## config.mk

```make
export PLATFORM = asap7
export DESIGN_NAME = paralelo_a_serial_param
export DESIGN_NICKNAME = d
export VERILOG_FILES = /design/src/rtl/paralelo_a_serial_param.sv
export SDC_FILE = /design/constraint.sdc
export NUM_CORES = 1
export LEC_CHECK = 0
export BUFFER_PORTS_ARGS = -buffer_cell BUFx3_ASAP7_75t_R
export CAP_MARGIN = 20
export CORE_MARGIN = 1
export CORE_UTILIZATION = 51
export CORNER = BC
export CTS_CLUSTER_DIAMETER = 30
export CTS_CLUSTER_SIZE = 8
export DETAILED_ROUTE_END_ITERATION = 8
export GPL_TIMING_DRIVEN = 0
export MAX_ROUTING_LAYER = M5
export PLACE_DENSITY_LB_ADDON = 0.12
export REMOVE_ABC_BUFFERS = 1
export SKIP_CTS_REPAIR_TIMING = 1
export SYNTH_ARGS = -nofsm -noshare
export SYNTH_HDL_FRONTEND = slang
export SYNTH_SLANG_ARGS = --single-unit
```

## constraint.sdc

```tcl
# times in ps, capacitances in fF
create_clock -name clk32f -period 200 [get_ports clk32f]
set_input_delay 40 -clock clk32f [delete_from_list [all_inputs] [get_ports clk32f]]
set_output_delay 40 -clock clk32f [all_outputs]
set_load 2 [all_outputs]
```

## src/rtl/paralelo_a_serial_param.sv

```systemverilog
// Parametrised parallel-to-serial lane stage: idle-symbol link training, then valid/ready words
// shifted out one bit per clk32f cycle. Optional underrun counter via `PTOS_IDLE_CNT_EN.
module paralelo_a_serial_param #(
  parameter int               WIDTH       = 8,
  parameter logic [WIDTH-1:0] IDLE_SYMBOL = WIDTH'(8'hBC),
  parameter int               TRAIN_WORDS = 4,
  parameter bit               MSB_FIRST   = 1'b1
) (
  input  logic             clk32f,
  input  logic             reset,
  input  logic [WIDTH-1:0] in,
  input  logic             in_valid,
  output logic             in_ready,
  output logic             out,
  output logic             frame_start,
  output logic             link_active
`ifdef PTOS_IDLE_CNT_EN
  ,
  output logic [15:0]      idle_cnt
`endif
);

  localparam int CW  = $clog2(WIDTH);
  localparam int TCW = (TRAIN_WORDS > 1) ? $clog2(TRAIN_WORDS) : 1;
  localparam logic [CW-1:0]  LAST_BIT   = CW'(WIDTH - 1);
  localparam logic [TCW-1:0] LAST_TRAIN = TCW'(TRAIN_WORDS - 1);

  typedef enum logic {
    TRAIN,
    ACTIVE
  } state_t;

  state_t           state;
  state_t           state_next;
  logic [CW-1:0]    cnt;
  logic [TCW-1:0]   train_cnt;
  logic [WIDTH-1:0] shift_reg;
  logic [WIDTH-1:0] next_word;
  logic             boundary;
  logic             take;

  assign boundary  = (cnt == LAST_BIT);
  assign take      = in_valid && in_ready;
  assign next_word = take ? in : IDLE_SYMBOL;

  always_ff @(posedge clk32f) begin
    if (reset) begin
      state <= TRAIN;
    end else begin
      state <= state_next;
    end
  end

  // Training ends on the load edge that starts the last idle training frame.
  always_comb begin
    state_next = state;
    if (state == TRAIN && boundary && train_cnt == LAST_TRAIN) begin
      state_next = ACTIVE;
    end
  end

  always_comb begin
    in_ready = !reset && (state == ACTIVE) && boundary;
  end

  always_ff @(posedge clk32f) begin
    if (reset) begin
      train_cnt   <= '0;
      link_active <= 1'b0;
    end else begin
      if (state == TRAIN && boundary && train_cnt != LAST_TRAIN) begin
        train_cnt <= train_cnt + 1'b1;
      end
      if (state_next == ACTIVE) begin
        link_active <= 1'b1;
      end
    end
  end

  // The first bit goes straight to out on the load edge, so the shift register keeps the
  // remaining bits pre-shifted and always presents the next bit at its output end.
  always_ff @(posedge clk32f) begin
    if (reset) begin
      cnt         <= LAST_BIT;
      shift_reg   <= '0;
      out         <= 1'b0;
      frame_start <= 1'b0;
    end else if (boundary) begin
      cnt         <= '0;
      frame_start <= 1'b1;
      if (MSB_FIRST) begin
        out       <= next_word[WIDTH-1];
        shift_reg <= {next_word[WIDTH-2:0], 1'b0};
      end else begin
        out       <= next_word[0];
        shift_reg <= {1'b0, next_word[WIDTH-1:1]};
      end
    end else begin
      cnt         <= cnt + 1'b1;
      frame_start <= 1'b0;
      if (MSB_FIRST) begin
        out       <= shift_reg[WIDTH-1];
        shift_reg <= {shift_reg[WIDTH-2:0], 1'b0};
      end else begin
        out       <= shift_reg[0];
        shift_reg <= {1'b0, shift_reg[WIDTH-1:1]};
      end
    end
  end

`ifdef PTOS_IDLE_CNT_EN
  // Only underrun idles after training count; saturates rather than wrapping.
  always_ff @(posedge clk32f) begin
    if (reset) begin
      idle_cnt <= 16'h0000;
    end else if (boundary && state == ACTIVE && !take && idle_cnt != 16'hFFFF) begin
      idle_cnt <= idle_cnt + 16'h0001;
    end
  end
`endif

endmodule

```

=== After elaboration in Yosys (flattened, before gate mapping) ===
Index checks and enable logic that the tools add are counted.

* Bits of input ports: 11
* Register bits after elaboration: 17

* Reduce and logical (&&, ||, !) cells: 7
* Muxes and demuxes: 6
* Add/subtract/negate cells: 2
* Equal/unequal tests: 3
* Bitwise operators: 1

{| class="wikitable"
|+ Operators by type and width
! cell !! number
|-
| $mux W8 || 2
|-
| $logic_and A1 B1 Y1 || 6
|-
| $add A3 B1 Y3 const B || 1
|-
| $eq A3 B3 Y1 const B || 1
|-
| $mux W1 || 3
|-
| $mux W3 || 1
|-
| $add A2 B1 Y2 const B || 1
|-
| $eq A2 B2 Y1 const B || 1
|-
| $ne A2 B2 Y1 const B || 1
|-
| $logic_not A1 Y1 || 1
|-
| $not A1 Y1 || 1
|}

=== Longest topological paths before layout ===
Gate-level depths: netlist (run 1).

* Word-level depth: 6
* Mapped depth: 4
* Gate-level depth less buffers: 3

=== Worst setup path after synthesis (run 1) ===
Ideal clock, no wire load.

* Kind: reg-to-output
* From: register cnt[0]
* To: output port in_ready
* Setup slack: 37.9 ps
* Data required time: 160.0 ps
* Arrival: 122.1 ps
* Path buffers: 0
* Cell stages (with the launch flop): 4
* Path through: DFFHQNx1 > OR3x2 > OR3x4 > INVx1

* Cells in the longest elaborated chain, start to end: 2

{| class="wikitable"
|+ RTL lines
! element !! line !! text
|-
| start, declared || 35 || <nowiki>logic [CW-1:0] cnt;</nowiki>
|-
| start signal, assigned || 99 || <nowiki>cnt <= cnt + 1'b1;</nowiki>
|-
| $eq A3 B3 Y1 || 42 || <nowiki>assign boundary = (cnt == LAST_BIT);</nowiki>
|-
| $logic_and A1 B1 Y1 || 63 || <nowiki>in_ready = !reset && (state == ACTIVE) && boundary;</nowiki>
|-
| end, declared || 13 || <nowiki>output logic in_ready,</nowiki>
|}

No other way between the ends.

=== Worst setup path after layout (run 1) ===
Ends and elaborated chain as after synthesis.

==> metrics.txt, run 1 <==
Via density=5.05; WP data arrival=153 ps; dpl hpwl=92.1 microns; hold slack=16.8 ps; Final Skew=2.25 ps; clk sinks=16; outcome=finished, final reports clean; pre-CTS WS=7.33 ps; Cell Pwr Density=23000 mW/mm^2; routed wl M4=8 microns; Max Cap Viol=0; Skew-Pair Late Insertion Delay=32 ps; Total Routing Usage GR=0.0618; flops & latches, synth=16; I/O Buffers=14; Setup Viol. Count Final=0; core area=16.6 sq um; nets=97; share of the synthesized area in the top cell type=0.531; routability cong.=0.528; Initial Util=0.529; Final Hold Viols=0; Largest register FFs=7; antenna cell count=0; Max Fanout on Critical Path=3; CTS tree=built; Synth Warn #=1; CP Capture Type=output port; Rows=15; clock tree root driver cell=BUFx2; Post-DP Area=10.7 sq um; CTS buffer count=3; Cell variety after synth=20; Non-Filler Instances=115; Detailed Route Iter0 Violations=0; commonest cells after routing, fill and taps aside=23 x BUFx3, 16 x DFFHQNx1, 7 x INVx1; commonest non-fill, non-tap cell in the layout=BUFx3; drc violations=0; CP required=160 ps; Mapped Area=8.79 sq um; grt ovf=0; Hold Path Class=input pin to flop; die area=37.8 sq um; Slew HR=0.866; H-tree depth=1; Worst setup SP type=flop; vias in the first global route=533; kind of critical path=flop to output port; M2 Routed Length=54 microns; Die Width=6.15 microns; P&R area growth vs syn=34.7%; drt first pass iters=1; I/O Pins=15; Synth area leaders=DFFHQNx1 53%, OA211x2 8.0%, NAND2x1 6.0%; die height=6.15 microns; post-layout minimum cycle time=193 ps; fraction of layout cells with a size suffix above 1=0.506; Max Slew Vio Count=0; final instance area=11.8 sq um; largest net degree at the start of global routing=16; total length of routed M3 wires=61 microns; dpl cells=102; fmax=5.19 GHz; WL/cell=1.18 microns; Period Utilization, post-route=0.964; via count=581; CTS Buffer Depth=2; Worst-path clk slew=22 ps; Synth Instances=60; RSZ-0062 raised after global routing=no; post-synth top area cell=DFFHQNx1; worst setup margin=7.24 ps; leak pwr=7.17 nW; antenna-violating nets left=0; Mean Syn Cell Area=0.147 sq um; first-pass GRT wire length=212 microns; Routed WL=136 microns; peak supply drop=0.00535 V; Worst Tran Pin Value=43.0 ps; Seq/Total Area, Yosys=0.531
==> kinds of logic after synthesis <==
| family | synth area share |
|---|---|
| flops | 0.531 |
| simple gates | 0.209 |
| xor+xnor | 0.0182 |
| buf+inv | 0.0614 |
| compound gates | 0.181 |
==> cells in the mapped netlist <==
master    count
AOI21x1       2
AO32x1        2
OA211x2       6
INVx1         8
OA21x2        1
OR3x4         1
NAND2x1       6
BUFx4f        1
XNOR2x2       1
DFFHQNx1     16
OAI21x1       2
BUFx2         1
AND2x2        1
NOR2x1        4
AO21x1        1
OR3x2         2
OR2x4         1
OR2x2         2
NOR3x1        1
OR3x1         1
==> critical path, cell delays in order (launching register included) <==
cell and delay [ps]:
DFFHQNx1 40, OR3x2 29, OR3x4 33, INVx2 6
BUFx3 13
==> report_power, final <==
group	total, mW	internal [mW]	switching [mW]
logic	0.0589	0.0350	0.0239
clock network	0.0722	0.0323	0.0398
registers	0.141	0.135	0.00596
==> final timing paths <==
| path | startpoint | endpoint | slack, ps | depth (start not counted) |
|---|---|---|---|---|
| worst max-delay path | cnt[0] | in_ready | 7 | 4 |
| worst min-delay path | in[0] | shift_reg[1] | 17 | 2 |
| worst max register to register | cnt[0] | shift_reg[4] | 52 | 4 |
| worst min register to register | link_active | link_active | 37 | 1 |
==> metrics by stage <==
step	power, mW	TNS [ps]	util
2_1_floorplan	0.178	0	-
3_3_place_gp	0.190	0	0.644
3_5_place_dp	0.191	0	0.644
4_1_cts	0.259	-30.7	0.664
5_1_grt	0.279	0	0.712
6_report	0.272	0	0.712
==> layer usage <==
metal  GRT usage  vias to the layer above  share of wire
M2        0.0956                      298           0.40
M3        0.0830                       20           0.45
M5        0.0376                        0          0.081
M1             -                      248              -
M6             -                        0              0
M4        0.0201                       15          0.059
M7             -                        -              0
==> cell type report <==
class	instances	area, sq um
fillers	92	4.78
well taps	30	0.875
flip-flops and latches	16	4.67
clock buffers	4	0.335
repair buffers	23	2.01
inverters	8	0.365
multi-input cells	34	3.59
No activity file was read; power rests on OpenSTA's default activity.
==> run 2: changes to the inputs <==
Settings changed: ABC_AREA from default to 1, CORE_UTILIZATION 51 to 52, CTS_CLUSTER_DIAMETER 30 to default, SETUP_SLACK_MARGIN from default to 50.0.
==> metrics.txt, run 2 <==
Worst Tran Pin Value=37.9 ps (-5.12 ps); commonest cells after routing, fill and taps aside=24 x BUFx3, 15 x DFFHQNx1, 12 x INVx1; Most Crowded Layer GR=M2; Worst setup SP type=flop; die area=39.3 sq um (+3.7%); core area=17.1 sq um (+2.6%); Setup Viol. Count Final=0 (unchanged); leak pwr=7.74 nW (+8.0%); WL/cell=1.05 microns (-11%); hold slack=15.3 ps (-1.50 ps); most frequent cell after synthesis=DFFHQNx1; share of the synthesized area in the top cell type=0.493 (-0.0376); xor/xnor share of the synthesized area=0 (-0.0182); Non-Filler Instances=126 (+9.6%); multi-input gate area in the final layout=4.16 sq um (+16%); Max Fanout on Critical Path=4 (+1); post-synth top area cell=DFFHQNx1; via count=593 (+2.1%); die height=6.27 microns (+1.9%); clk sinks=16 (unchanged); Worst-path clk slew=22 ps (about the same); Period Utilization, post-route=0.900 (-0.0643); Mean Syn Cell Area=0.139 sq um (-5.0%); Adder-Cell Fraction of Synth Area=0 (unchanged); WP data arrival=140 ps (-13 ps); async set-reset flop share out of synthesis=0 (unchanged); kind of critical path=flop to output port; fmax=5.56 GHz (+7.1%); Cell Pwr Density=20500 mW/mm^2 (-11%); Routed WL=132 microns (-2.9%); RSZ-0062 raised after global routing=yes; Top FF cell, synth=DFFHQNx1; CP required=160 ps (about the same); Die Width=6.27 microns (+1.9%); Mapped Area=9.46 sq um (+7.6%); clock tree root driver cell=BUFx2; Cell variety after synth=17 (-15%); reg2reg end=out; routability cong.=0.522 (-1.2%); drc violations=0 (unchanged); layout filler cell count=86 (-6.5%); dpl cells=111 (+8.8%); nets=108 (+11%); Total Routing Usage GR=0.0587 (-0.00309); CP Capture Type=output port; Seq/Total Area, Yosys=0.493 (-0.0376); Initial Util=0.555 (+0.0257); peak supply drop=0.00599 V (+12%); worst setup margin=20.1 ps (+12.9 ps); Rows=15 (unchanged); Hold Path Class=input pin to flop; grt ovf=0 (unchanged); flops & latches, synth=16 (unchanged); Max Cap Viol=0 (unchanged); CTS tree=built; M3 Usage GRT=0.0790 (-0.00394); Synth area leaders=DFFHQNx1 49%, AOI21x1 11%, AO21x1 7.4%; Worst Hold Depth=2 (unchanged); outcome=finished, final reports clean; Via density=4.71 (-6.8%); dpl hpwl=95.6 microns (+3.8%); post-layout minimum cycle time=180 ps (-12.9 ps); Detailed Route Iter0 Violations=3 (+3); vias in the first global route=546 (+2.4%); fraction of layout cells with a size suffix above 1=0.406 (-0.0996); I/O Buffers=14 (unchanged); Final Skew=2.11 ps (-0.132 ps); first-pass GRT wire length=201 microns (-5.2%); Final Hold Viols=0 (unchanged); grt M4 use=0.0218 (+0.00169); CTS buffer count=3 (unchanged); compound-gate portion of the synthesized area=0.233 (+0.0519); Largest register FFs=7 (unchanged); H-tree depth=1 (unchanged); Skew-Pair Late Insertion Delay=32 ps (about the same); Commonest cells post-synth=16 x DFFHQNx1, 12 x INVx1, 9 x AOI21x1, 8 x AO21x1, 5 x NOR2x1; R2R depth=7 (+3); final instance area=12.9 sq um (+9.1%); worst reg2reg startpoint=cnt[1]; Post-DP Area=11.5 sq um (+7.4%); Synth Instances=68 (+13%); Slew HR=0.882 (+0.0160); simple-gate share of the synthesized area=0.200 (-0.00865); antenna cell count=0 (unchanged); I/O Pins=15 (unchanged); Worst Setup SP=cnt[1]; crit path capture=in_ready; CTS Buffer Depth=2 (unchanged); M2 Usage GRT=0.0964 (+0.000840); main combinational cell family by area after synthesis=compound AO/OA/AOI/OAI gates; R2R setup slack=46 ps (-6 ps); Util after Layout=0.757 (+0.0450); P&R area growth vs syn=36.5%; drt first pass iters=2 (+1); commonest non-fill, non-tap cell in the layout=BUFx3; Max Slew Vio Count=0 (unchanged); antenna-violating nets left=0 (unchanged); pre-CTS WS=23.8 ps (+16.5 ps); Synth Warn #=1 (unchanged); register area=4.68 sq um (+0.31%); largest net degree at the start of global routing=15 (-1)
[run 2: critical path, cell delays in order (launching register included)]
cell and delay (ps):
DFFHQNx1 49, NOR2x2 15, NAND2x2 16, NOR2x2 11, BUFx3 16
[run 2: cells by family after synthesis]
group                  after synthesis
AO/OA/AOI/OAI                       21
AND/OR/NAND/NOR                     17
buffers and inverters               14
flip-flops                          16
[run 2: worst min-delay path by stage]
stage | startpoint | to
after floorplan | reset | link_active
after global placement | train_cnt[1] | train_cnt[1]
after detailed placement | link_active | link_active
after CTS | in[0] | shift_reg[1]
after global routing | in[0] | shift_reg[1]
final | in[0] | shift_reg[1]
[run 2: cell type report]
class,count,share of cell area
Sequential cell,16,0.362
Multi-Input combinational cell,38,0.322
Inverter,13,0.0485
Clock buffer,4,0.0260
Timing Repair Buffer,25,0.174
Tap cell,30,0.0677
[run 2: report_power, final]
| part | switching [mW] | total, mW | internal (mW) |
|---|---|---|---|
| registers | 0.00574 | 0.139 | 0.133 |
| logic | 0.0263 | 0.0531 | 0.0268 |
| clock network | 0.0401 | 0.0725 | 0.0324 |
[run 2: per-stage QoR]
step,total power [mW],TNS (ps)
final,0.264,0
after global routing,0.271,0
after CTS,0.255,-8.26
after detailed placement,0.187,0
after global placement,0.186,0
after floorplan,0.173,0
[run 2: metal layers]
metal  wire length [microns]  part of all wire
M2                        59              0.45
M3                        58              0.44
M4                         8             0.061
M5                         5             0.038
M6                         0                 0
M7                         0                 0
==> run 3: changes to the inputs <==
Settings changed: ABC_AREA 1 to default, BUFFER_PORTS_ARGS -buffer_cell BUFx3_ASAP7_75t_R to default, CORE_AREA from default to 1 1 5.1 5.3, CORE_MARGIN 1 to default, CORE_UTILIZATION 52 to default, DIE_AREA from default to 0 0 6.1 6.3, DONT_BUFFER_PORTS from default to 1.
==> metrics.txt, run 3 (synthesized netlist as in run 1, its figures left out) <==
Worst setup SP type=flop; Sw Pwr=0.0688 mW (-4.8%); register area=4.67 sq um (-0.31%); Skew-Pair Late Insertion Delay=32 ps (about the same); CTS Buffer Depth=2 (unchanged); Comb power frac=0.217 (+0.016); Hold Path Class=input pin to flop; CTS tree=built; I/O Pins=15 (unchanged); first-pass GRT wire length=192 microns (-4.5%); dpl hpwl=85.5 microns (-11%); Max Fanout on Critical Path=4 (unchanged); drc violations=0 (unchanged); commonest non-fill, non-tap cell in the layout=DFFHQNx1; CTS buffer count=3 (unchanged); cell family with most CP delay=simple AND/OR/NAND/NOR gates; via count=575 (-3.0%); CP Capture Type=output port; R2R setup slack=41 ps (-5 ps); Switching Share=0.252 (-0.0210); share of total power in the clock network=0.260 (-0.014); layout filler cell count=92 (+7.0%); WL/cell=1.28 microns (+23%); P&R area growth vs syn=28.5%; Max Cap Viol=0 (unchanged); Die Width=6.10 microns (-2.6%); WP data arrival=149 ps (+9 ps); routability cong.=0.531 (+1.8%); Via density=5.28 (+12%); commonest cells after routing, fill and taps aside=16 x DFFHQNx1, 14 x BUFx3, 7 x INVx1; fraction of layout cells with a size suffix above 1=0.456 (+0.0494); vias in the first global route=493 (-9.7%); drt first pass iters=2 (unchanged); critical-path cell list=OR3x2, OR3x4, INVx3; clk sinks=16 (unchanged); CP required=160 ps (about the same); clock tree root driver cell=BUFx2; antenna cell count=0 (unchanged); multi-input gate area in the final layout=3.67 sq um (-12%); delay of the slowest cell on the worst path=46 ps (-3 ps); die area=38.4 sq um (-2.1%); Pint=0.204 mW (+6.2%); Total Routing Usage GR=0.0531 (-0.00555); largest net degree at the start of global routing=16 (+1); RSZ-0062 raised after global routing=yes; Detailed Route Iter0 Violations=21 (+18); Routed WL=140 microns (+6.1%); R2R depth=5 (-2); leak pwr=6.75 nW (-13%); I/O Buffers=0 (-14); Initial Util=0.536 (-0.0186); Period Utilization, post-route=0.943 (+0.0438); outcome=finished, final reports clean; Largest register FFs=7 (unchanged); Seq pwr share=0.523 (-0.002); post-layout minimum cycle time=189 ps (+8.76 ps); core area=16.4 sq um (-3.8%); Worst-path clk slew=21 ps (about the same); hold slack=1.99 ps (-13.3 ps); Final Hold Viols=0 (unchanged); Setup Viol. Count Final=0 (unchanged); Final Skew=2.15 ps (+0.0369 ps); die height=6.30 microns (+0.56%); Slew HR=0.877 (-0.00429); Worst Hold Depth=1 (-1); Max stage delay cell, worst path=DFFHQNx1; Worst path depth=3 (-1); Cell Pwr Density=24100 mW/mm^2 (+18%); H-tree depth=1 (unchanged); Pwr Total=0.273 mW (+3.2%); Max Slew Vio Count=0 (unchanged); grt ovf=0 (unchanged); Rows=15 (unchanged); antenna-violating nets left=0 (unchanged); kind of critical path=flop to output port; peak supply drop=0.00638 V (+6.4%); nets=91 (-16%); Worst Tran Pin Value=39.3 ps (+1.37 ps); Buf+Inv Stages, Crit Path=1 (unchanged); fmax=5.30 GHz (-4.6%)
## run 3: changes by cell type in the layout (fill, tap and decap cells not counted), sizes merged, moves of 2 or more
cell   before  now
NOR2        7    4
OR2         1    3
AO32        0    2
AO21        8    1
AOI21       9    2
NAND3       2    0
BUF        29   20
OA211       0    6
NAND2       4    6
OR3         0    5
INV        13    8
## run 3: metrics by stage
stage | setup TNS [ps] | util | instance area (sq um) | worst slack [ps] | cells
floorplan | 0 | - | 8.60 | 23.7 | 58
detailed placement | 0 | 0.578 | 9.48 | 16.8 | 88
global placement | 0 | 0.578 | 9.48 | 17.1 | 88
global route | 0 | 0.689 | 11.3 | 6.99 | 109
finish | 0 | 0.689 | 11.3 | 11.3 | 109
CTS | -21.0 | 0.598 | 9.81 | -21.0 | 92
## run 3: path summary, 6_finish.rpt
path                                   from      endpoint
worst max-delay path                 cnt[1]      in_ready
worst min-delay path                  reset         state
worst max register to register       cnt[1]  shift_reg[6]
worst min register to register  link_active   link_active
## run 3: power by group through the flow
stage                     clock [mW]  sequential, mW  combinational (mW)
after floorplan                    0           0.147              0.0310
after global placement             0           0.147              0.0330
after detailed placement           0           0.147              0.0332
after CTS                     0.0712           0.143              0.0334
after global routing          0.0747           0.143              0.0616
final                         0.0709           0.143              0.0592
## run 3: layout make-up
class / count / area share
clock buffer: 4 / 0.0297
timing repair buffer: 16 / 0.121
tap: 30 / 0.0774
multi-input combinational: 35 / 0.325
inverter: 8 / 0.0335
sequential: 16 / 0.413
## run 3: per-layer routing
| metal | part of all wire | wire length [microns] | vias up | global-route usage |
|---|---|---|---|---|
| M1 | - | - | 238 | - |
| M2 | 0.41 | 58 | 301 | 0.0908 |
| M3 | 0.44 | 61 | 26 | 0.0627 |
| M4 | 0.057 | 8 | 10 | 0.0149 |
| M5 | 0.079 | 11 | 0 | 0.0370 |
| M6 | 0 | 0 | 0 | - |
| M7 | 0 | 0 | - | - |
